This run uses the IHP SG13G2 PDK with a modified .lib file. The gates' delay, capacitance and power values were changed, so the results differ from those of the original IHP SG13G2. The other PDK files (.lef, .gds, wire RC) are unchanged.

<file path="src/rtl/sync_fifo.sv">
// sync_fifo: single-clock FIFO with binary pointers, an occupancy count,
// almost-full/almost-empty thresholds, a synchronous flush, sticky
// overflow/underflow flags and a selectable read mode (registered or FWFT).
module sync_fifo #(
    parameter int Width       = 12,
    parameter int Depth       = 4,
    parameter int AlmostFull  = 3,
    parameter int AlmostEmpty = 1,
    parameter int FWFT        = 0
) (
    input  logic                     clk,
    input  logic                     rst,
    input  logic                     flush,
    input  logic                     w,
    input  logic [Width-1:0]         wd,
    output logic                     wfull,
    output logic                     walmostfull,
    input  logic                     r,
    output logic [Width-1:0]         rd,
    output logic                     rempty,
    output logic                     ralmostempty,
    output logic [$clog2(Depth):0]   level,
    output logic                     overflow,
    output logic                     underflow,
    input  logic                     errclr
);

    localparam int PW = $clog2(Depth);
    localparam int LW = PW + 1;

    // Elaboration-time checks on parameter legality
    if (Width < 1) begin : g_bad_width
        $error("sync_fifo: Width must be >= 1");
    end
    if (Depth < 2 || (Depth & (Depth - 1)) != 0) begin : g_bad_depth
        $error("sync_fifo: Depth must be a power of 2 and >= 2");
    end
    if (AlmostFull < 1 || AlmostFull > Depth) begin : g_bad_af
        $error("sync_fifo: AlmostFull must be in 1..Depth");
    end
    if (AlmostEmpty < 0 || AlmostEmpty > Depth - 1) begin : g_bad_ae
        $error("sync_fifo: AlmostEmpty must be in 0..Depth-1");
    end
    if (FWFT != 0 && FWFT != 1) begin : g_bad_fwft
        $error("sync_fifo: FWFT must be 0 or 1");
    end

    logic [Width-1:0] mem_q [Depth];
    logic [PW-1:0]    wptr_q, wptr_d;
    logic [PW-1:0]    rptr_q, rptr_d;
    logic [LW-1:0]    level_q, level_d;
    logic             overflow_q, overflow_d;
    logic             underflow_q, underflow_d;
    logic             wr_acc, rd_acc;

    // Flags come straight from the registered level, so they move on the same
    // edge as the level itself.
    assign rempty       = (level_q == '0);
    assign wfull        = (level_q == LW'(Depth));
    assign walmostfull  = (level_q >= LW'(AlmostFull));
    assign ralmostempty = (level_q <= LW'(AlmostEmpty));
    assign level        = level_q;
    assign overflow     = overflow_q;
    assign underflow    = underflow_q;

    // Flush blocks both sides; a full/empty FIFO rejects the matching request.
    assign wr_acc = w & ~wfull  & ~flush;
    assign rd_acc = r & ~rempty & ~flush;

    // Next-state for pointers, occupancy and the sticky error flags
    always_comb begin
        wptr_d      = wptr_q;
        rptr_d      = rptr_q;
        level_d     = level_q;
        overflow_d  = overflow_q;
        underflow_d = underflow_q;

        if (flush) begin
            wptr_d  = '0;
            rptr_d  = '0;
            level_d = '0;
        end else begin
            if (wr_acc) wptr_d = wptr_q + PW'(1);
            if (rd_acc) rptr_d = rptr_q + PW'(1);
            case ({wr_acc, rd_acc})
                2'b10:   level_d = level_q + LW'(1);
                2'b01:   level_d = level_q - LW'(1);
                default: level_d = level_q;
            endcase
        end

        // Clear first so a same-cycle set takes precedence
        if (errclr) begin
            overflow_d  = 1'b0;
            underflow_d = 1'b0;
        end
        if (w & wfull & ~flush)  overflow_d  = 1'b1;
        if (r & rempty & ~flush) underflow_d = 1'b1;
    end

    // Control state register
    always_ff @(posedge clk or posedge rst) begin
        if (rst) begin
            wptr_q      <= '0;
            rptr_q      <= '0;
            level_q     <= '0;
            overflow_q  <= 1'b0;
            underflow_q <= 1'b0;
        end else begin
            wptr_q      <= wptr_d;
            rptr_q      <= rptr_d;
            level_q     <= level_d;
            overflow_q  <= overflow_d;
            underflow_q <= underflow_d;
        end
    end

    // Storage array; contents are deliberately not reset
    always_ff @(posedge clk) begin
        if (wr_acc) mem_q[wptr_q] <= wd;
    end

    if (FWFT != 0) begin : g_fwft
        // Head word is presented combinationally; only meaningful when not empty
        assign rd = mem_q[rptr_q];
    end else begin : g_reg
        logic [Width-1:0] rd_q, rd_d;

        // Capture the head word on an accepted pop, hold otherwise (incl. flush)
        always_comb begin
            rd_d = rd_q;
            if (rd_acc) rd_d = mem_q[rptr_q];
        end

        // Registered read data
        always_ff @(posedge clk or posedge rst) begin
            if (rst) rd_q <= '0;
            else     rd_q <= rd_d;
        end

        assign rd = rd_q;
    end

endmodule

</file>
<file path="config.mk">
export PLATFORM = ihp-sg13g2
export DESIGN_NAME = sync_fifo
export DESIGN_NICKNAME = d
export VERILOG_FILES = /design/src/rtl/sync_fifo.sv
export SDC_FILE = /design/constraint.sdc
export NUM_CORES = 1
export LEC_CHECK = 0
export BUFFER_PORTS_ARGS = -buffer_cell sg13g2_buf_2
export CORE_MARGIN = 20
export CORE_UTILIZATION = 43
export DETAILED_ROUTE_END_ITERATION = 6
export GPL_TIMING_DRIVEN = 0
export LIB_FILES = /design/modified/sg13g2_stdcell_typ_1p20V_25C.lib
export SLEW_MARGIN = 20
export SYNTH_ARGS = -nofsm -noshare
export SYNTH_HDL_FRONTEND = slang
export SYNTH_SLANG_ARGS = --single-unit
</file>
<file path="constraint.sdc">
create_clock -name clk -period 1.2 [get_ports clk]
set_input_delay 0.18 -clock clk [delete_from_list [all_inputs] [get_ports clk]]
set_output_delay 0.18 -clock clk [all_outputs]
set_load 0.05 [all_outputs]
</file>
<file path="ihp-sg13g2_excerpts/config.mk">
# Some lines of ihp-sg13g2/config.mk
# A value set with ?= is a default, which the design's own settings replace.
export DONT_USE_CELLS += \
sg13g2_lgcp_1 \
sg13g2_sighold \
sg13g2_slgcp_1 \
sg13g2_dfrbp_2
export IO_PLACER_V ?= Metal2
export IO_PLACER_H ?= Metal3
export CORE_MARGIN ?= 17.5
export PLACE_DENSITY ?= 0.65
export MIN_ROUTING_LAYER    ?= Metal2
export MAX_ROUTING_LAYER    ?= Metal5
</file>
<file path="ihp-sg13g2_excerpts/tech.lef">
# Some lines of ihp-sg13g2/lef/sg13g2_tech.lef
LAYER Metal2
  TYPE ROUTING ;
  DIRECTION VERTICAL ;
  PITCH 0.48 ;
  WIDTH 0.20 ;
END Metal2
LAYER Metal3
  TYPE ROUTING ;
  DIRECTION HORIZONTAL ;
  PITCH 0.42 ;
  WIDTH 0.20 ;
END Metal3
LAYER Metal4
  TYPE ROUTING ;
  DIRECTION VERTICAL ;
  PITCH 0.48 ;
  WIDTH 0.20 ;
END Metal4
LAYER Metal5
  TYPE ROUTING ;
  DIRECTION HORIZONTAL ;
  PITCH 0.42 ;
  WIDTH 0.20 ;
END Metal5
# Some lines of ihp-sg13g2/lef/sg13g2_stdcell.lef
SITE CoreSite
  CLASS CORE ;
  SIZE 0.48 BY 3.78 ;
END CoreSite
</file>
<file path="ihp-sg13g2_excerpts/setRC.tcl">
# Some lines of ihp-sg13g2/setRC.tcl
# Resistance in kohm and capacitance in pF, per um of wire. Final timing uses extracted values instead.
set_layer_rc -layer Metal2 -resistance 2.53519E-03 -capacitance 1.69121E-04
set_layer_rc -layer Metal3 -resistance 1.54329E-03 -capacitance 1.82832E-04
set_layer_rc -layer Metal4 -resistance 6.31424E-04 -capacitance 1.66454E-04
set_layer_rc -layer Metal5 -resistance 6.84051E-04 -capacitance 8.57431E-05
set_wire_rc -signal -resistance 2.07259E-03 -capacitance 1.73072E-04
set_wire_rc -clock -resistance 2.48603E-03 -capacitance 1.44812E-04
</file>
<file path="ihp-sg13g2_excerpts/modified/cells.lib">
/* modified .lib (not the original values) */
/* An excerpt, not the whole library; the values are the modified ones that the flow read. It holds,
   for a selection of cell families, the type with the most total area after synthesis (run 1). It
   also covers part of the worst setup path after layout (run 1). Delay tables are given for some
   arcs of that path, cut to the rows and columns near its slews and loads. Of an arc's conditions,
   only those that set its delay on the path are kept. The other tables are samples, cut to their
   first index points. Other cells, attributes and tables are omitted. */
/* /design/modified/sg13g2_stdcell_typ_1p20V_25C.lib (modified) */
library (sg13g2_stdcell_typ_1p20V_25C) {
  delay_model : table_lookup;
  capacitive_load_unit (1,pf);
  leakage_power_unit : "1pW";
  time_unit : "1ns";
  voltage_unit : "1V";
  nom_voltage : 1.2;
  power_lut_template (POWER_7x7ds1) {
    variable_1 : input_transition_time;
    variable_2 : total_output_net_capacitance;
  }
  lu_table_template (TIMING_DELAY_7x7ds1) {
    variable_1 : input_net_transition;
    variable_2 : total_output_net_capacitance;
  }
  power_lut_template (passive_POWER_7x1ds1) {
    variable_1 : input_transition_time;
  }
  cell (sg13g2_a21oi_1) {
    area : 9.072;
    cell_leakage_power : 164.847;
    pin (Y) {
      direction : "output";
      function : "!((A1*A2)+B1)";
      max_capacitance : 0.3;
      timing () {
        related_pin : "A1";
        timing_sense : negative_unate;
        timing_type : combinational;
        cell_rise (TIMING_DELAY_7x7ds1) {
          index_1 ("0.0186, 0.0966");
          index_2 ("0.001, 0.0234, 0.039");
          values ( \
            "0.0403428, 0.153685, 0.231113", \
            "0.0624771, 0.181599, 0.259392" \
          );
        }
      }
    }
    pin (A1) {
      direction : "input";
      capacitance : 0.00370712;
    }
    pin (A2) {
      direction : "input";
      capacitance : 0.00375087;
    }
    pin (B1) {
      direction : "input";
      capacitance : 0.0035403;
    }
  }
  cell (sg13g2_and4_1) {
    area : 14.5152;
    cell_leakage_power : 252.169;
    pin (X) {
      direction : "output";
      function : "(A*B*C*D)";
      max_capacitance : 0.3;
      timing () {
        related_pin : "A";
        timing_sense : positive_unate;
        timing_type : combinational;
        cell_rise (TIMING_DELAY_7x7ds1) {
          index_1 ("0.0186, 0.0966, 0.174");
          index_2 ("0.001, 0.0234");
          values ( \
            "0.0728211, 0.125856", \
            "0.0920704, 0.145544", \
            "0.107792, 0.161853" \
          );
        }
      }
    }
    pin (A) {
      direction : "input";
      capacitance : 0.00251196;
    }
    pin (B) {
      direction : "input";
      capacitance : 0.00264554;
    }
    pin (C) {
      direction : "input";
      capacitance : 0.00264066;
    }
    pin (D) {
      direction : "input";
      capacitance : 0.0026491;
    }
  }
  cell (sg13g2_buf_2) {
    area : 9.072;
    pin (X) {
      direction : "output";
      function : "A";
      max_capacitance : 0.6;
      timing () {
        related_pin : "A";
        timing_sense : positive_unate;
        timing_type : combinational;
        cell_rise (TIMING_DELAY_7x7ds1) {
          index_1 ("0.0186, 0.0966, 0.174");
          index_2 ("0.001, 0.0468");
          values ( \
            "0.0431726, 0.0971755", \
            "0.0720015, 0.126837", \
            "0.0906544, 0.14663" \
          );
        }
      }
    }
    pin (A) {
      direction : "input";
      capacitance : 0.00295976;
    }
  }
  cell (sg13g2_buf_8) {
    area : 23.5872;
    cell_leakage_power : 1302.26;
    pin (X) {
      direction : "output";
      function : "A";
      max_capacitance : 2.4;
      internal_power () {
        related_pin : "A";
        rise_power (POWER_7x7ds1) {
          index_1 ("0.0186, 0.0966");
          index_2 ("0.001, 0.1872, 0.312");
          values ( \
            "0.042811, 0.0477072, 0.0479549", \
            "0.0419676, 0.0453557, 0.0465271" \
          );
        }
      }
    }
    pin (A) {
      direction : "input";
      capacitance : 0.00967933;
    }
  }
  cell (sg13g2_dfrbpq_1) {
    area : 48.9888;
    cell_leakage_power : 883.193;
    pin (Q) {
      direction : "output";
      function : "IQ";
      max_capacitance : 0.3;
      timing () {
        related_pin : "CLK";
        timing_sense : non_unate;
        timing_type : rising_edge;
        cell_rise (TIMING_DELAY_7x7ds1) {
          index_1 ("0.0186, 0.0966");
          index_2 ("0.001, 0.0234");
          values ( \
            "0.135991, 0.192754", \
            "0.168678, 0.225941" \
          );
        }
      }
    }
    pin (CLK) {
      direction : "input";
      capacitance : 0.00276968;
      internal_power () {
        rise_power (passive_POWER_7x1ds1) {
          index_1 ("0.0186, 0.0966");
          values ( \
            "0.0154655, 0.0149247" \
          );
        }
      }
    }
    pin (D) {
      direction : "input";
      capacitance : 0.00141962;
    }
    pin (RESET_B) {
      direction : "input";
      capacitance : 0.00508666;
    }
    ff (IQ,IQN) {
      clear : "RESET_B'";
      clocked_on : "CLK";
      next_state : "D";
    }
  }
  cell (sg13g2_inv_1) {
    area : 5.4432;
    cell_leakage_power : 112.776;
    pin (Y) {
      direction : "output";
      function : "!(A)";
      max_capacitance : 0.3;
    }
    pin (A) {
      direction : "input";
      capacitance : 0.00332624;
    }
  }
  cell (sg13g2_inv_2) {
    area : 7.2576;
    pin (Y) {
      direction : "output";
      function : "!(A)";
      max_capacitance : 0.6;
      timing () {
        related_pin : "A";
        timing_sense : negative_unate;
        timing_type : combinational;
        cell_fall (TIMING_DELAY_7x7ds1) {
          index_1 ("0.0186, 0.0966, 0.174");
          index_2 ("0.001, 0.0468");
          values ( \
            "0.0105547, 0.0437168", \
            "0.020873, 0.0715219", \
            "0.0262069, 0.0922259" \
          );
        }
      }
    }
    pin (A) {
      direction : "input";
      capacitance : 0.00658286;
    }
  }
  cell (sg13g2_mux2_1) {
    area : 18.144;
    cell_leakage_power : 371.972;
    pin (X) {
      direction : "output";
      function : "(!S*A0)+(S*A1)";
      max_capacitance : 0.3;
      timing () {
        related_pin : "S";
        timing_sense : negative_unate;
        timing_type : combinational;
        when : "(A0 * !A1)";
        cell_fall (TIMING_DELAY_7x7ds1) {
          index_1 ("0.0186, 0.0966, 0.174");
          index_2 ("0.001, 0.0234");
          values ( \
            "0.131677, 0.19445", \
            "0.163392, 0.226097", \
            "0.183603, 0.246195" \
          );
        }
      }
      internal_power () {
        related_pin : "S";
        rise_power (POWER_7x7ds1) {
          index_1 ("0.0186, 0.0966, 0.174");
          index_2 ("0.001, 0.0234");
          values ( \
            "0.0151582, 0.0157938", \
            "0.0150057, 0.015609", \
            "0.0149536, 0.0154387" \
          );
        }
      }
    }
    pin (A0) {
      direction : "input";
      capacitance : 0.00378155;
    }
    pin (A1) {
      direction : "input";
      capacitance : 0.00392307;
    }
    pin (S) {
      direction : "input";
      capacitance : 0.00686842;
    }
  }
  cell (sg13g2_nand2b_1) {
    area : 9.072;
    cell_leakage_power : 321.545;
    pin (Y) {
      direction : "output";
      function : "!(!A_N*B)";
      max_capacitance : 0.3;
    }
    pin (A_N) {
      direction : "input";
      capacitance : 0.00295968;
    }
    pin (B) {
      direction : "input";
      capacitance : 0.00399349;
    }
  }
  cell (sg13g2_nand2b_2) {
    area : 14.5152;
    pin (Y) {
      direction : "output";
      function : "!(!A_N*B)";
      max_capacitance : 0.6;
      timing () {
        related_pin : "A_N";
        timing_sense : positive_unate;
        timing_type : combinational;
        cell_rise (TIMING_DELAY_7x7ds1) {
          index_1 ("0.0186, 0.0966");
          index_2 ("0.001, 0.0468");
          values ( \
            "0.0638264, 0.128056", \
            "0.100875, 0.165696" \
          );
        }
      }
    }
    pin (A_N) {
      direction : "input";
      capacitance : 0.00290358;
    }
    pin (B) {
      direction : "input";
      capacitance : 0.00741267;
    }
  }
  cell (sg13g2_nor4_2) {
    area : 21.7728;
    cell_leakage_power : 458.93;
    pin (Y) {
      direction : "output";
      function : "!(A+B+C+D)";
      max_capacitance : 0.6;
      timing () {
        related_pin : "A";
        timing_sense : negative_unate;
        timing_type : combinational;
        cell_rise (TIMING_DELAY_7x7ds1) {
          index_1 ("0.0186, 0.0966");
          index_2 ("0.001, 0.0468");
          values ( \
            "0.100084, 0.347503", \
            "0.122994, 0.370908" \
          );
        }
      }
    }
    pin (A) {
      direction : "input";
      capacitance : 0.00731378;
    }
    pin (B) {
      direction : "input";
      capacitance : 0.00726079;
    }
    pin (C) {
      direction : "input";
      capacitance : 0.00720352;
    }
    pin (D) {
      direction : "input";
      capacitance : 0.00702814;
    }
  }
  cell (sg13g2_o21ai_1) {
    area : 9.072;
    cell_leakage_power : 231.751;
    pin (Y) {
      direction : "output";
      function : "!((A1+A2)*B1)";
      max_capacitance : 0.3;
      timing () {
        related_pin : "A1";
        timing_sense : negative_unate;
        timing_type : combinational;
        cell_rise (TIMING_DELAY_7x7ds1) {
          index_1 ("0.0186, 0.0966");
          index_2 ("0.001, 0.0234");
          values ( \
            "0.0675099, 0.225863", \
            "0.0963018, 0.258592" \
          );
        }
      }
    }
    pin (A1) {
      direction : "input";
      capacitance : 0.00367499;
    }
    pin (A2) {
      direction : "input";
      capacitance : 0.00364125;
    }
    pin (B1) {
      direction : "input";
      capacitance : 0.0034985;
    }
  }
  cell (sg13g2_or3_1) {
    area : 12.7008;
    cell_leakage_power : 357.234;
    pin (X) {
      direction : "output";
      function : "(A+B+C)";
      max_capacitance : 0.3;
      timing () {
        related_pin : "A";
        timing_sense : positive_unate;
        timing_type : combinational;
        cell_rise (TIMING_DELAY_7x7ds1) {
          index_1 ("0.0186, 0.0966, 0.174");
          index_2 ("0.001, 0.0234, 0.039");
          values ( \
            "0.0542274, 0.111045, 0.147762", \
            "0.0885713, 0.145721, 0.182403", \
            "0.111921, 0.169987, 0.206638" \
          );
        }
      }
    }
    pin (A) {
      direction : "input";
      capacitance : 0.00246452;
    }
    pin (B) {
      direction : "input";
      capacitance : 0.00240125;
    }
    pin (C) {
      direction : "input";
      capacitance : 0.00228293;
    }
  }
  cell (sg13g2_tiehi) {
    area : 7.2576;
    cell_leakage_power : 137.036;
    pin (L_HI) {
      direction : "output";
      function : "1";
    }
  }
  cell (sg13g2_xnor2_1) {
    area : 14.5152;
    cell_leakage_power : 492.761;
    pin (Y) {
      direction : "output";
      function : "!(A^B)";
      max_capacitance : 0.3;
      timing () {
        related_pin : "A";
        timing_sense : non_unate;
        timing_type : combinational;
        cell_rise (TIMING_DELAY_7x7ds1) {
          index_1 ("0.0186, 0.0966, 0.174");
          index_2 ("0.001, 0.0234, 0.039");
          values ( \
            "0.0435169, 0.149132, 0.221078", \
            "0.0655502, 0.174866, 0.247103", \
            "0.0792378, 0.197094, 0.269954" \
          );
        }
      }
    }
    pin (A) {
      direction : "input";
      capacitance : 0.00668993;
    }
    pin (B) {
      direction : "input";
      capacitance : 0.00605509;
    }
  }
}
</file>
Results with the modified .lib:
# ---- Cells and area after synthesis (run 1), for the excerpt's cell types
# cell_type n total_area_um2
set synth_cells_by_type {}
lappend synth_cells_by_type {dfrbpq_1 69 3380.2}
lappend synth_cells_by_type {mux2_1 62 1124.9}
lappend synth_cells_by_type {buf_8 4 94.3}
lappend synth_cells_by_type {nand2b_1 6 54.4}
lappend synth_cells_by_type {o21ai_1 5 45.4}
lappend synth_cells_by_type {nor4_2 2 43.5}
lappend synth_cells_by_type {xnor2_1 3 43.5}
lappend synth_cells_by_type {a21oi_1 4 36.3}
lappend synth_cells_by_type {buf_2 3 27.2}
lappend synth_cells_by_type {or3_1 2 25.4}
lappend synth_cells_by_type {inv_1 4 21.8}
lappend synth_cells_by_type {and4_1 1 14.5}
lappend synth_cells_by_type {nand2b_2 1 14.5}
lappend synth_cells_by_type {inv_2 1 7.3}
lappend synth_cells_by_type {tiehi 1 7.3}
lappend synth_cells_by_type {{types not in the excerpt (15)} 36 709.4}
lappend synth_cells_by_type {{all cells} 204 5650.0}

# ---- Cell delays on the worst setup path of the routed design (run 1)
# Loads are pin plus wire capacitance. Wire resistance can move a delay away from a plain table lookup.
dict set report layout_launch {
  path_type {reg-to-reg}
  launch_clk_at_ns 0.2538
}
# cell_type arc edges input_wire_delay_ns input_slew_ns output_load_pF arc_delay_ns out_arrival_ns
set layout_arcs {}
lappend layout_arcs {dfrbpq_1 CLK->Q rise->rise 0.0000 0.0227 0.0144 0.1715 0.4253}
lappend layout_arcs {buf_8 A->X rise->rise 0.0001 0.0581 0.0096 0.0604 0.4858}
lappend layout_arcs {buf_2 A->X rise->rise 0.0001 0.0157 0.0391 0.0867 0.5725}
lappend layout_arcs {nand2b_2 A_N->Y rise->rise 0.0005 0.0679 0.0162 0.1087 0.6817}
lappend layout_arcs {inv_2 A->Y rise->fall 0.0002 0.0469 0.0433 0.0505 0.7324}
lappend layout_arcs {nor4_2 A->Y fall->rise 0.0003 0.0475 0.0069 0.1405 0.8732}
lappend layout_arcs {buf_2 A->X rise->rise 0.0000 0.1191 0.0131 0.0919 0.9651}
lappend layout_arcs {buf_8 A->X rise->rise 0.0002 0.0313 0.0366 0.0582 1.0235}
lappend layout_arcs {buf_8 A->X rise->rise 0.0006 0.0239 0.0855 0.0690 1.0932}
lappend layout_arcs {mux2_1 S->X rise->fall 0.0006 0.0418 0.0054 0.1534 1.2471}
dict set report layout_capture {
  arrival_ns 1.2472
  required_ns 1.3508
  path_slack_ns 0.1036
}

Results with the modified .lib:
==> results.sh, run 1 <==
export IMPL_post_route_period_util_pct=91.4
export IMPL_drt_iter0_markers=57
export IMPL_total_leakage_power_uw=0.860
export IMPL_drc=0
export IMPL_syn_inst=204
export IMPL_grt_pass1_vias=2171
export IMPL_worstPathMaxFanout=8
export IMPL_rsz0062_at_grt="false"
export IMPL_total_power_uw=9230
export IMPL_powerDensity_nw_per_um2=1300
export IMPL_max_stage_delay_ns=0.17
export IMPL_status="complete, but fails checks"
export IMPL_fmax_mhz=912
export IMPL_finClkSkew_ns=0.00278
export IMPL_die_area_um2=23900
export IMPL_cts_sinks=69
export IMPL_area_growth_pct=25.5
export IMPL_start_kind="flip-flop"
export IMPL_synth_seq_cells=69
export IMPL_ir_drop_mv=10.7
export IMPL_design_area_um2=7090
export IMPL_filler_cell_count=656
export IMPL_intPower_uw=7680
export IMPL_hold_viol=0
export IMPL_cts_buffers=17
export IMPL_portBuffers=37
export IMPL_grt_pass1_wl_mm=14.6
export IMPL_yosys_warnings=1
export IMPL_slowest_stage="dfrbpq_1"
export IMPL_yosys_top_cells_area="dfrbpq_1 (60%), mux2_1 (20%), mux4_1 (8.1%), buf_8 (1.7%), nand2b_1 (0.96%)"
export IMPL_setup_violations=0
export IMPL_via_per_inst=5.54
export IMPL_synth_area_leader_cell="dfrbpq_1"
export IMPL_grt_usage_pct=5.70
export IMPL_clockBufferDepth=2
export IMPL_core_rowCount=29
export IMPL_crit_family="buffers and inverters"
export IMPL_combPwrFrac_pct=16.5
export IMPL_grt_max_degree=17
export IMPL_via_count=1913
export IMPL_relSlewSlack_pct=90.1
export IMPL_drv_fanout=1
export IMPL_ys_types=30
export IMPL_cts_tree="built"
export IMPL_postCtsHoldBufs=0
export IMPL_crit_required_ns=1.35
export IMPL_cts_root_buf="buf_4"
export IMPL_p_clk_share_pct=22.0
export IMPL_synth_top_cells_by_count="dfrbpq_1 (69), mux2_1 (62), mux4_1 (12), nand2b_1 (6)"
export IMPL_avgSynthCellArea_um2=27.7
export IMPL_taps=0
export IMPL_seq_area_frac_synth_pct=59.8
export IMPL_htreeDepth=4
export IMPL_layout_nets=354
export IMPL_path_class="reg -> reg"
export IMPL_io_pins=39
export IMPL_drive_above_1_share_pct=27.5
export IMPL_crit_buf_inv=6
export IMPL_synth_ff_type="dfrbpq_1"
export IMPL_diodes=0
export IMPL_drv_cap=0
export IMPL_worstMarginPinSlew_ns=0.249
export IMPL_start_util_pct=45.1
export IMPL_p_switching_uw=1550
export IMPL_overflow=0
export IMPL_slew_violations=0
export IMPL_hpwl_mm=6.92
export IMPL_routed_wl_mm=9.59
export IMPL_arrival_ns=1.25
export IMPL_syn_cell_area_um2=5650
export IMPL_clkLatencyLatePin_ns=0.26
export IMPL_antenna_found_initial=0
export IMPL_firstDrtPassIters=4
export IMPL_swShare_pct=16.8
export IMPL_cp_end_kind="flip-flop"
export IMPL_wl_per_cell_um=27.8
export IMPL_violations="max-fanout violations"
export IMPL_seqPwrFrac_pct=61.5
export IMPL_placed_area_um2=6430
export IMPL_crit_chain="buf_8, buf_2, nand2b_2, inv_2, nor4_2, buf_2, buf_8, buf_8, mux2_1"
export IMPL_min_delay_path_class="in -> reg"
export IMPL_core_area_um2=12500
export IMPL_routabilityCongestion=0.511
export IMPL_ant_nets=0
export IMPL_crit_top_cell="buf_8"
export IMPL_die_w_um=155
export IMPL_die_y_um=155
export IMPL_yosysMostFrequentCell="dfrbpq_1"
export IMPL_yosysTopAreaCellShare_pct=59.8
export IMPL_post_route_min_period_ns=1.10
export IMPL_clk_pin_slew_ns=0.02
layout by cell type (no fill, tap or decap):
master    netlist  routed
buf_4           3       9
a22oi_1         1       1
mux2_1         62      62
inv_1           4       4
xor2_1          1       1
a21oi_1         4       4
nor3_2          1       1
a21o_1          1       1
buf_2           3      57
nand2b_2        1       1
nor2b_2         2       2
inv_2           1       1
nand2_1         2       2
nor2_1          5       5
nor4_1          1       1
dfrbpq_1       69      69
buf_1           1      18
tiehi           1      48
nand2b_1        6       6
or3_1           2       2
xnor2_1         3       3
nor4_2          2       2
nor2b_1         2       2
nand4_1         2       2
mux4_1         12      12
nor2_2          1       1
buf_8           4      21
o21ai_1         5       5
and4_1          1       1
nor3_1          1       1
routing by layer:
layer	share of wire, %	vias to the layer above	routed length [µm]	global-route usage (%)
Metal2	52	857	4970	13.4
Metal1	-	1036	-	-
Metal3	47	18	4480	9.77
Metal4	1.4	2	131	0
Metal5	0.073	-	7	0
state kept, by name, indices dropped and copies added, names as in the netlist:
register and cells:
overflow 1, underflow 1, level 3, mem_q 48, wptr_q 2, rptr_q 2, rd 12
cell families after synthesis:
family,after synthesis,share of synthesized area [%]
other,1,0.128
muxes,74,28.0
DFF,69,59.8
buffers and inverters,16,3.56
AOI/OAI and AO/OA,11,1.86
xor gates and xnor gates,4,1.03
and+or+nand+nor,29,5.59
stage by stage:
step | cells | util, % | setup slack, ns | setup TNS, ns | hold slack (ns)
after floorplan | 251 | - | 0.0502 | 0 | 0.272
after global placement | 288 | 50.5 | 0.0804 | 0 | 0.260
after detailed placement | 302 | 51.3 | -0.323 | -9.39 | 0.257
after CTS | 342 | 56.3 | 0.0261 | 0 | 0.0304
after global routing | 345 | 56.6 | 0.0376 | 0 | 0.0178
final | 345 | 56.6 | 0.104 | 0 | 0.0397
worst paths after layout:
path / start / to / slack (ns) / depth (start not counted)
worst min-delay path: flush / level[1]$_DFFE_PP0P_ / 0.04 / 2
worst max-delay path: level[1]$_DFFE_PP0P_ / mem_q[2][9]$_DFFE_PP_ / 0.10 / 9
max in group asynchronous: rst / rd[7]$_DFFE_PP0P_ / 0.71 / 4
worst max register to register: level[1]$_DFFE_PP0P_ / mem_q[2][9]$_DFFE_PP_ / 0.10 / 9
min in group asynchronous: rst / rptr_q[1]$_DFFE_PP0P_ / 0.26 / 3
worst min register to register: underflow$_DFFE_PP0P_ / underflow$_DFFE_PP0P_ / 0.26 / 2
what timing repair did:
action                                  CTS  global route
pin swaps                                 3             2
resized for setup                        13             3
endpoints found under the setup margin   44            32
setup buffers                            12             4
hold endpoints to repair                  0             0
gates cloned                              0             0
final cells by class:
type                            instances  area [µm²]  area share (%)
Sequential cell                        69        3380            47.7
Multi-Input combinational cell        118        2060            29.1
Timing Repair Buffer                   66         610            8.60
Clock buffer                           28         492            6.93
Tie cell                               48         348            4.91
Buffer                                 11         172            2.43
Inverter                                5        29.0           0.409
power groups by stage:
stage,clock network (µW),logic (µW),registers (µW)
CTS,2060,1530,5680
floorplan,0,861,5980
global route,2160,1600,5720
finish,2030,1520,5670
detailed placement,0,1520,5700
global placement,0,1490,5700
Power figures use the tool's default switching activity.
==> run 2: changes to the inputs <==
--- a/config.mk
+++ b/config.mk
@@ -11,6 +11,7 @@
 export DETAILED_ROUTE_END_ITERATION = 6
 export GPL_TIMING_DRIVEN = 0
 export LIB_FILES = /design/modified/sg13g2_stdcell_typ_1p20V_25C.lib
+export PLACE_DENSITY = 0.68
 export SLEW_MARGIN = 20
 export SYNTH_ARGS = -nofsm -noshare
 export SYNTH_HDL_FRONTEND = slang
Results with the modified .lib:
==> run 2 against run 1 <==
Register-to-register slack worse by 0.08 ns. Largest cell class unchanged. Clock power hardly changed. Worst hold slack worse by 0.0058 ns. Die area stayed put. Count of clock-buffer cells in the layout stayed put. Wire length is 1.6% higher. Non-clock buffer count is 5 lower. Clock skew is 0.0037 ns higher. The flow still finishes with violations (max-fanout violations). Final area is 0.74% lower. Highest routed layer is now Metal4. Critical endpoint is now mem_q[2][3]$_DFFE_PP_.
==> results.sh, run 2 (synthesis gave the netlist of run 1 again) <==
export IMPL_ff_latch_area_um2=3380
export IMPL_overflow=0
export IMPL_ant_nets=0
export IMPL_clk_pin_slew_ns=0.02
export IMPL_finClkSkew_ns=0.00649
export IMPL_core_area_um2=12500
export IMPL_die_area_um2=23900
export IMPL_firstDrtPassIters=4
export IMPL_design_area_um2=7040
export IMPL_combPwrFrac_pct=16.5
export IMPL_cts_root_buf="buf_4"
export IMPL_clkLatencyLatePin_ns=0.26
export IMPL_placed_area_um2=6430
export IMPL_hpwl_mm=6.85
export IMPL_violations="max-fanout violations"
export IMPL_start_util_pct=45.1
export IMPL_routabilityCongestion=0.507
export IMPL_relSlewSlack_pct=89.4
export IMPL_intPower_uw=7680
export IMPL_status="complete, but fails checks"
export IMPL_cp_end_kind="flip-flop"
export IMPL_wl_per_cell_um=28.6
export IMPL_routed_wl_mm=9.74
export IMPL_grt_pass1_wl_mm=14.6
export IMPL_dr_wl_metal4_um=124
export IMPL_metal2_length_mm=5.22
export IMPL_die_w_um=155
export IMPL_ir_drop_mv=20.6
export IMPL_setup_violations=0
export IMPL_p_clk_share_pct=22.0
export IMPL_die_y_um=155
export IMPL_highest_layer="Metal4"
export IMPL_cts_buffers=17
export IMPL_swShare_pct=16.8
export IMPL_portBuffers=37
export IMPL_finalSetupTns_ns=0
export IMPL_grt_max_degree=17
export IMPL_crit_required_ns=1.36
export IMPL_dr_wl_metal3_mm=4.40
export IMPL_taps=0
export IMPL_min_delay_path_class="in -> reg"
export IMPL_cts_sinks=69
export IMPL_arrival_ns=1.33
export IMPL_post_route_min_period_ns=1.17
export IMPL_fmax_mhz=851
export IMPL_post_route_period_util_pct=97.9
export IMPL_final_common_cell="dfrbpq_1"
export IMPL_diodes=0
export IMPL_cts_tree="built"
export IMPL_drive_above_1_share_pct=27.1
export IMPL_slew_violations=0
export IMPL_largest_reg_flops=48
export IMPL_drt_iter0_markers=56
export IMPL_drv_cap=0
export IMPL_via_per_inst=5.58
export IMPL_start_kind="flip-flop"
export IMPL_path_class="reg -> reg"
export IMPL_layout_nets=349
export IMPL_powerDensity_nw_per_um2=1310
export IMPL_multi_input_area_um2=2060
export IMPL_p_switching_uw=1560
export IMPL_worstPathMaxFanout=8
export IMPL_seqPwrFrac_pct=61.5
export IMPL_largest_register="mem_q"
export IMPL_htreeDepth=4
export IMPL_area_growth_pct=24.6
export IMPL_layout_common_cells="dfrbpq_1 (69), mux2_1 (62), buf_2 (56)"
export IMPL_total_leakage_power_uw=0.868
export IMPL_filler_cell_count=651
export IMPL_grt_usage_pct=5.70
export IMPL_worstMarginPinSlew_ns=0.265
export IMPL_postCtsHoldBufs=0
export IMPL_via_count=1896
export IMPL_antenna_found_initial=0
export IMPL_io_pins=39
export IMPL_grt_pass1_vias=2070
export IMPL_drv_fanout=1
export IMPL_drc=0
export IMPL_hold_viol=0
export IMPL_clockBufferDepth=2
export IMPL_core_rowCount=29
## run 2: changes by cell type in the layout (fill, tap and decap cells not counted)
cell | before | now
buf_1 | 18 | 16
buf_4 | 9 | 7
buf_2 | 57 | 56
## run 2: critical path: stages (launching register included)
cell and delay (ns):
dfrbpq_1 0.18, buf_8 0.06, buf_2 0.09, nand2b_2 0.12
inv_2 0.06, nor4_2 0.19, buf_8 0.11, buf_4 0.11
mux2_1 0.16
## run 2: power by group through the flow
stage	logic, µW	clock network (µW)	registers [µW]
floorplan	861	0	5980
finish	1520	2030	5680
global route	1600	2160	5720
detailed placement	1520	0	5710
global placement	1490	0	5700
CTS	1530	2060	5690
## run 2: routing by layer
layer	vias up	track usage [%]
Metal3	26	9.07
Metal1	1033	-
Metal5	-	0
Metal2	837	14.2
Metal4	0	0.135
## run 2: cell type report
type,count,area share (%)
inverter,5,0.412
buffer,11,2.45
clock buffer,28,6.98
multi-input combinational,118,29.3
sequential,69,48.0
tie,48,4.95
timing repair buffer,61,7.91
## run 2: metrics by stage
step           power [µW]  util [%]  hold slack (ns)  setup slack [ns]  std cells
5_1_grt              9480      56.2           0.0134           -0.0413        340
6_report             9230      56.2           0.0339            0.0253        340
2_1_floorplan        6840         -            0.272            0.0502        251
3_3_place_gp         7190      50.5            0.260            0.0956        288
3_5_place_dp         7230      51.3            0.257            -0.290        302
4_1_cts              9280      55.8           0.0265            0.0131        335
## run 2: worst paths after layout
check	startpoint	end	slack, ns	depth (start not counted)
worst max-delay path	level[1]$_DFFE_PP0P_	mem_q[2][3]$_DFFE_PP_	0.03	8
worst min-delay path	flush	rptr_q[0]$_DFFE_PP0P_	0.03	2
worst max register to register	level[1]$_DFFE_PP0P_	mem_q[2][3]$_DFFE_PP_	0.03	8
worst min register to register	underflow$_DFFE_PP0P_	underflow$_DFFE_PP0P_	0.26	2
max in group asynchronous	rst	wptr_q[0]$_DFFE_PP0P_	0.73	4
min in group asynchronous	rst	overflow$_DFFE_PP0P_	0.24	3
## run 2: what timing repair did
action | in CTS | in global routing
setup buffers | 5 | 5
resized for setup | 10 | 4
setup endpoints to repair | 40 | 34
hold endpoints to repair | 0 | 0
pin swaps | 3 | 3
==> run 3: changes to the inputs <==
--- a/config.mk
+++ b/config.mk
@@ -11,7 +11,7 @@
 export DETAILED_ROUTE_END_ITERATION = 6
 export GPL_TIMING_DRIVEN = 0
 export LIB_FILES = /design/modified/sg13g2_stdcell_typ_1p20V_25C.lib
-export PLACE_DENSITY = 0.68
+export PLACE_DENSITY = 0.7
 export SLEW_MARGIN = 20
 export SYNTH_ARGS = -nofsm -noshare
 export SYNTH_HDL_FRONTEND = slang
==> constraint.sdc (replaced) <==
create_clock -name clk -period 1 [get_ports clk]
set_input_delay 0.15 -clock clk [delete_from_list [all_inputs] [get_ports clk]]
set_output_delay 0.15 -clock clk [all_outputs]
set_load 0.05 [all_outputs]
Results with the modified .lib:
==> run 3 against run 2 <==
The run still ends with max-fanout violations unresolved. Power rose by 20%. Via count increased by 1.4%. Flip-flop and latch count stayed put. Largest cell class unchanged. Non-clock buffer count increased by 18. Clock power is 19% higher. Critical path depth did not move. Register-to-register slack hardly changed. First-iteration DRC count is 41% higher. Die area unchanged. Combinational power grew 23%. Clock skew shrank 0.0032 ns. Count of clock-buffer cells in the layout unchanged. Critical endpoint is now mem_q[2][7]$_DFFE_PP_.
==> results.sh, run 3 (synthesis gave the netlist of run 1 again) <==
export IMPL_clkLatencyLatePin_ns=0.26
export IMPL_crit_family="simple AND/OR/NAND/NOR gates"
export IMPL_grt_usage_pct=5.65
export IMPL_slowest_stage="nor4_2"
export IMPL_hold_viol=0
export IMPL_ff_latch_area_um2=3390
export IMPL_violations="max-fanout violations"
export IMPL_finClkSkew_ns=0.00332
export IMPL_start_kind="flip-flop"
export IMPL_dp_slack_ns=-0.459
export IMPL_dr_wl_metal3_mm=4.34
export IMPL_post_route_period_util_pct=97.7
export IMPL_post_route_min_period_ns=0.977
export IMPL_largest_reg_flops=48
export IMPL_combPwrFrac_pct=16.8
export IMPL_crit_start="level[2]$_DFFE_PP0P_"
export IMPL_multi_input_area_um2=2060
export IMPL_path_class="reg -> reg"
export IMPL_die_y_um=155
export IMPL_final_common_cell="dfrbpq_1"
export IMPL_die_w_um=155
export IMPL_worstPathMaxFanout=8
export IMPL_utilization_pct=59.4
export IMPL_max_stage_delay_ns=0.18
export IMPL_io_pins=39
export IMPL_seqPwrFrac_pct=61.4
export IMPL_slew_violations=0
export IMPL_taps=0
export IMPL_powerDensity_nw_per_um2=1490
export IMPL_intPower_uw=9250
export IMPL_cts_tree="built"
export IMPL_antenna_found_initial=0
export IMPL_ir_drop_mv=15.2
export IMPL_grt_max_degree=17
export IMPL_placed_area_um2=6440
export IMPL_overflow=0
export IMPL_p_switching_uw=1860
export IMPL_status="complete, but fails checks"
export IMPL_rsz0062_at_grt="true"
export IMPL_filler_cell_count=634
export IMPL_largest_register="mem_q"
export IMPL_drive_above_1_share_pct=28.5
export IMPL_via_count=1922
export IMPL_setup_violations=0
export IMPL_portBuffers=37
export IMPL_clockBufferDepth=2
export IMPL_design_area_um2=7440
export IMPL_cts_buffers=17
export IMPL_arrival_ns=1.13
export IMPL_drv_fanout=1
export IMPL_total_power_uw=11100
export IMPL_area_growth_pct=31.6
export IMPL_hpwl_mm=6.80
export IMPL_cts_root_buf="buf_4"
export IMPL_dr_wl_metal4_um=60
export IMPL_crit_chain="buf_8, nor2b_2, nand2b_2, inv_4, nor4_2, buf_8, buf_16, mux2_1"
export IMPL_core_area_um2=12500
export IMPL_finalSetupTns_ns=0
export IMPL_grt_pass1_vias=2047
export IMPL_fmax_mhz=1020
export IMPL_routabilityCongestion=0.493
export IMPL_layout_nets=367
export IMPL_htreeDepth=4
export IMPL_min_delay_path_class="in -> reg"
export IMPL_via_per_inst=5.37
export IMPL_metal2_length_mm=5.33
export IMPL_firstDrtPassIters=4
export IMPL_wl_per_cell_um=27.2
export IMPL_reg2reg_from="level[2]$_DFFE_PP0P_"
export IMPL_crit_top_cell="buf_8"
export IMPL_die_area_um2=23900
export IMPL_swShare_pct=16.7
export IMPL_cts_sinks=69
export IMPL_relSlewSlack_pct=92.2
export IMPL_cp_end_kind="flip-flop"
export IMPL_drc=0
export IMPL_hp_start="wd[11]"
export IMPL_start_util_pct=45.1
export IMPL_grt_pass1_wl_mm=14.2
export IMPL_drv_cap=0
export IMPL_ant_nets=0
export IMPL_core_rowCount=29
export IMPL_crit_required_ns=1.16
export IMPL_crit_buf_inv=4
export IMPL_fin_ws_ns=0.0226
export IMPL_drt_iter0_markers=79
export IMPL_worstMarginPinSlew_ns=0.197
export IMPL_diodes=0
export IMPL_routed_wl_mm=9.73
export IMPL_layout_common_cells="dfrbpq_1 (66), mux2_1 (62), buf_2 (53)"
export IMPL_total_leakage_power_uw=0.823
export IMPL_p_clk_share_pct=21.8
export IMPL_clk_pin_slew_ns=0.03
-- run 3: changes by cell type in the layout (fill, tap and decap cells not counted), sizes merged --
| cell | delta |
|---|---|
| buf | +17 |
| dlygate4sd3 | +1 |
-- run 3: metrics by stage --
stage | hold WS, ns | std cells
after floorplan | 0.267 | 251
after detailed placement | 0.268 | 302
after global placement | 0.261 | 288
final | 0.0824 | 358
after CTS | 0.00211 | 350
after global routing | 0.0542 | 358
-- run 3: path summary, 6_finish.rpt --
kind / end / slack, ns / cells past startpoint
max in group asynchronous: wptr_q[1]$_DFFE_PP0P_ / 0.70 / 3
worst max register to register: mem_q[2][7]$_DFFE_PP_ / 0.02 / 8
min in group asynchronous: rd[7]$_DFFE_PP0P_ / 0.21 / 3
worst min register to register: underflow$_DFFE_PP0P_ / 0.27 / 2
worst min-delay path: mem_q[2][11]$_DFFE_PP_ / 0.08 / 2
worst max-delay path: mem_q[2][7]$_DFFE_PP_ / 0.02 / 8
-- run 3: power by group through the flow --
stage,Sequential (µW),Combinational (µW),Clock [µW]
after floorplan,7180,1040,0
after global placement,6840,1790,0
after detailed placement,6850,1830,0
after CTS,6830,1880,2460
after global routing,6870,1960,2580
final,6820,1870,2420
-- run 3: layer usage --
layer   vias up  GRT usage (%)  share of wire, %
Metal5        -              0                 0
Metal4        0              0              0.62
Metal3       18           9.15                45
Metal2      840           14.0                55
Metal1     1064              -                 -
-- run 3: area by class of cell --
type / instances / area share [%]
Buffer: 9 / 1.76
Clock buffer: 28 / 6.61
Timing Repair Buffer: 81 / 13.2
Sequential cell: 69 / 45.5
Multi-Input combinational cell: 118 / 27.8
Inverter: 5 / 0.464
Tie cell: 48 / 4.68
-- run 3: timing repair --
| item | 4_1_cts | 5_1_grt |
|---|---|---|
| hold buffers | 0 | 1 |
| endpoints found under the hold margin | 0 | 2 |
| setup buffers | 21 | 12 |
| setup endpoints to repair | 61 | 46 |
| resized for setup | 33 | 8 |
| pin swaps | 5 | 2 |
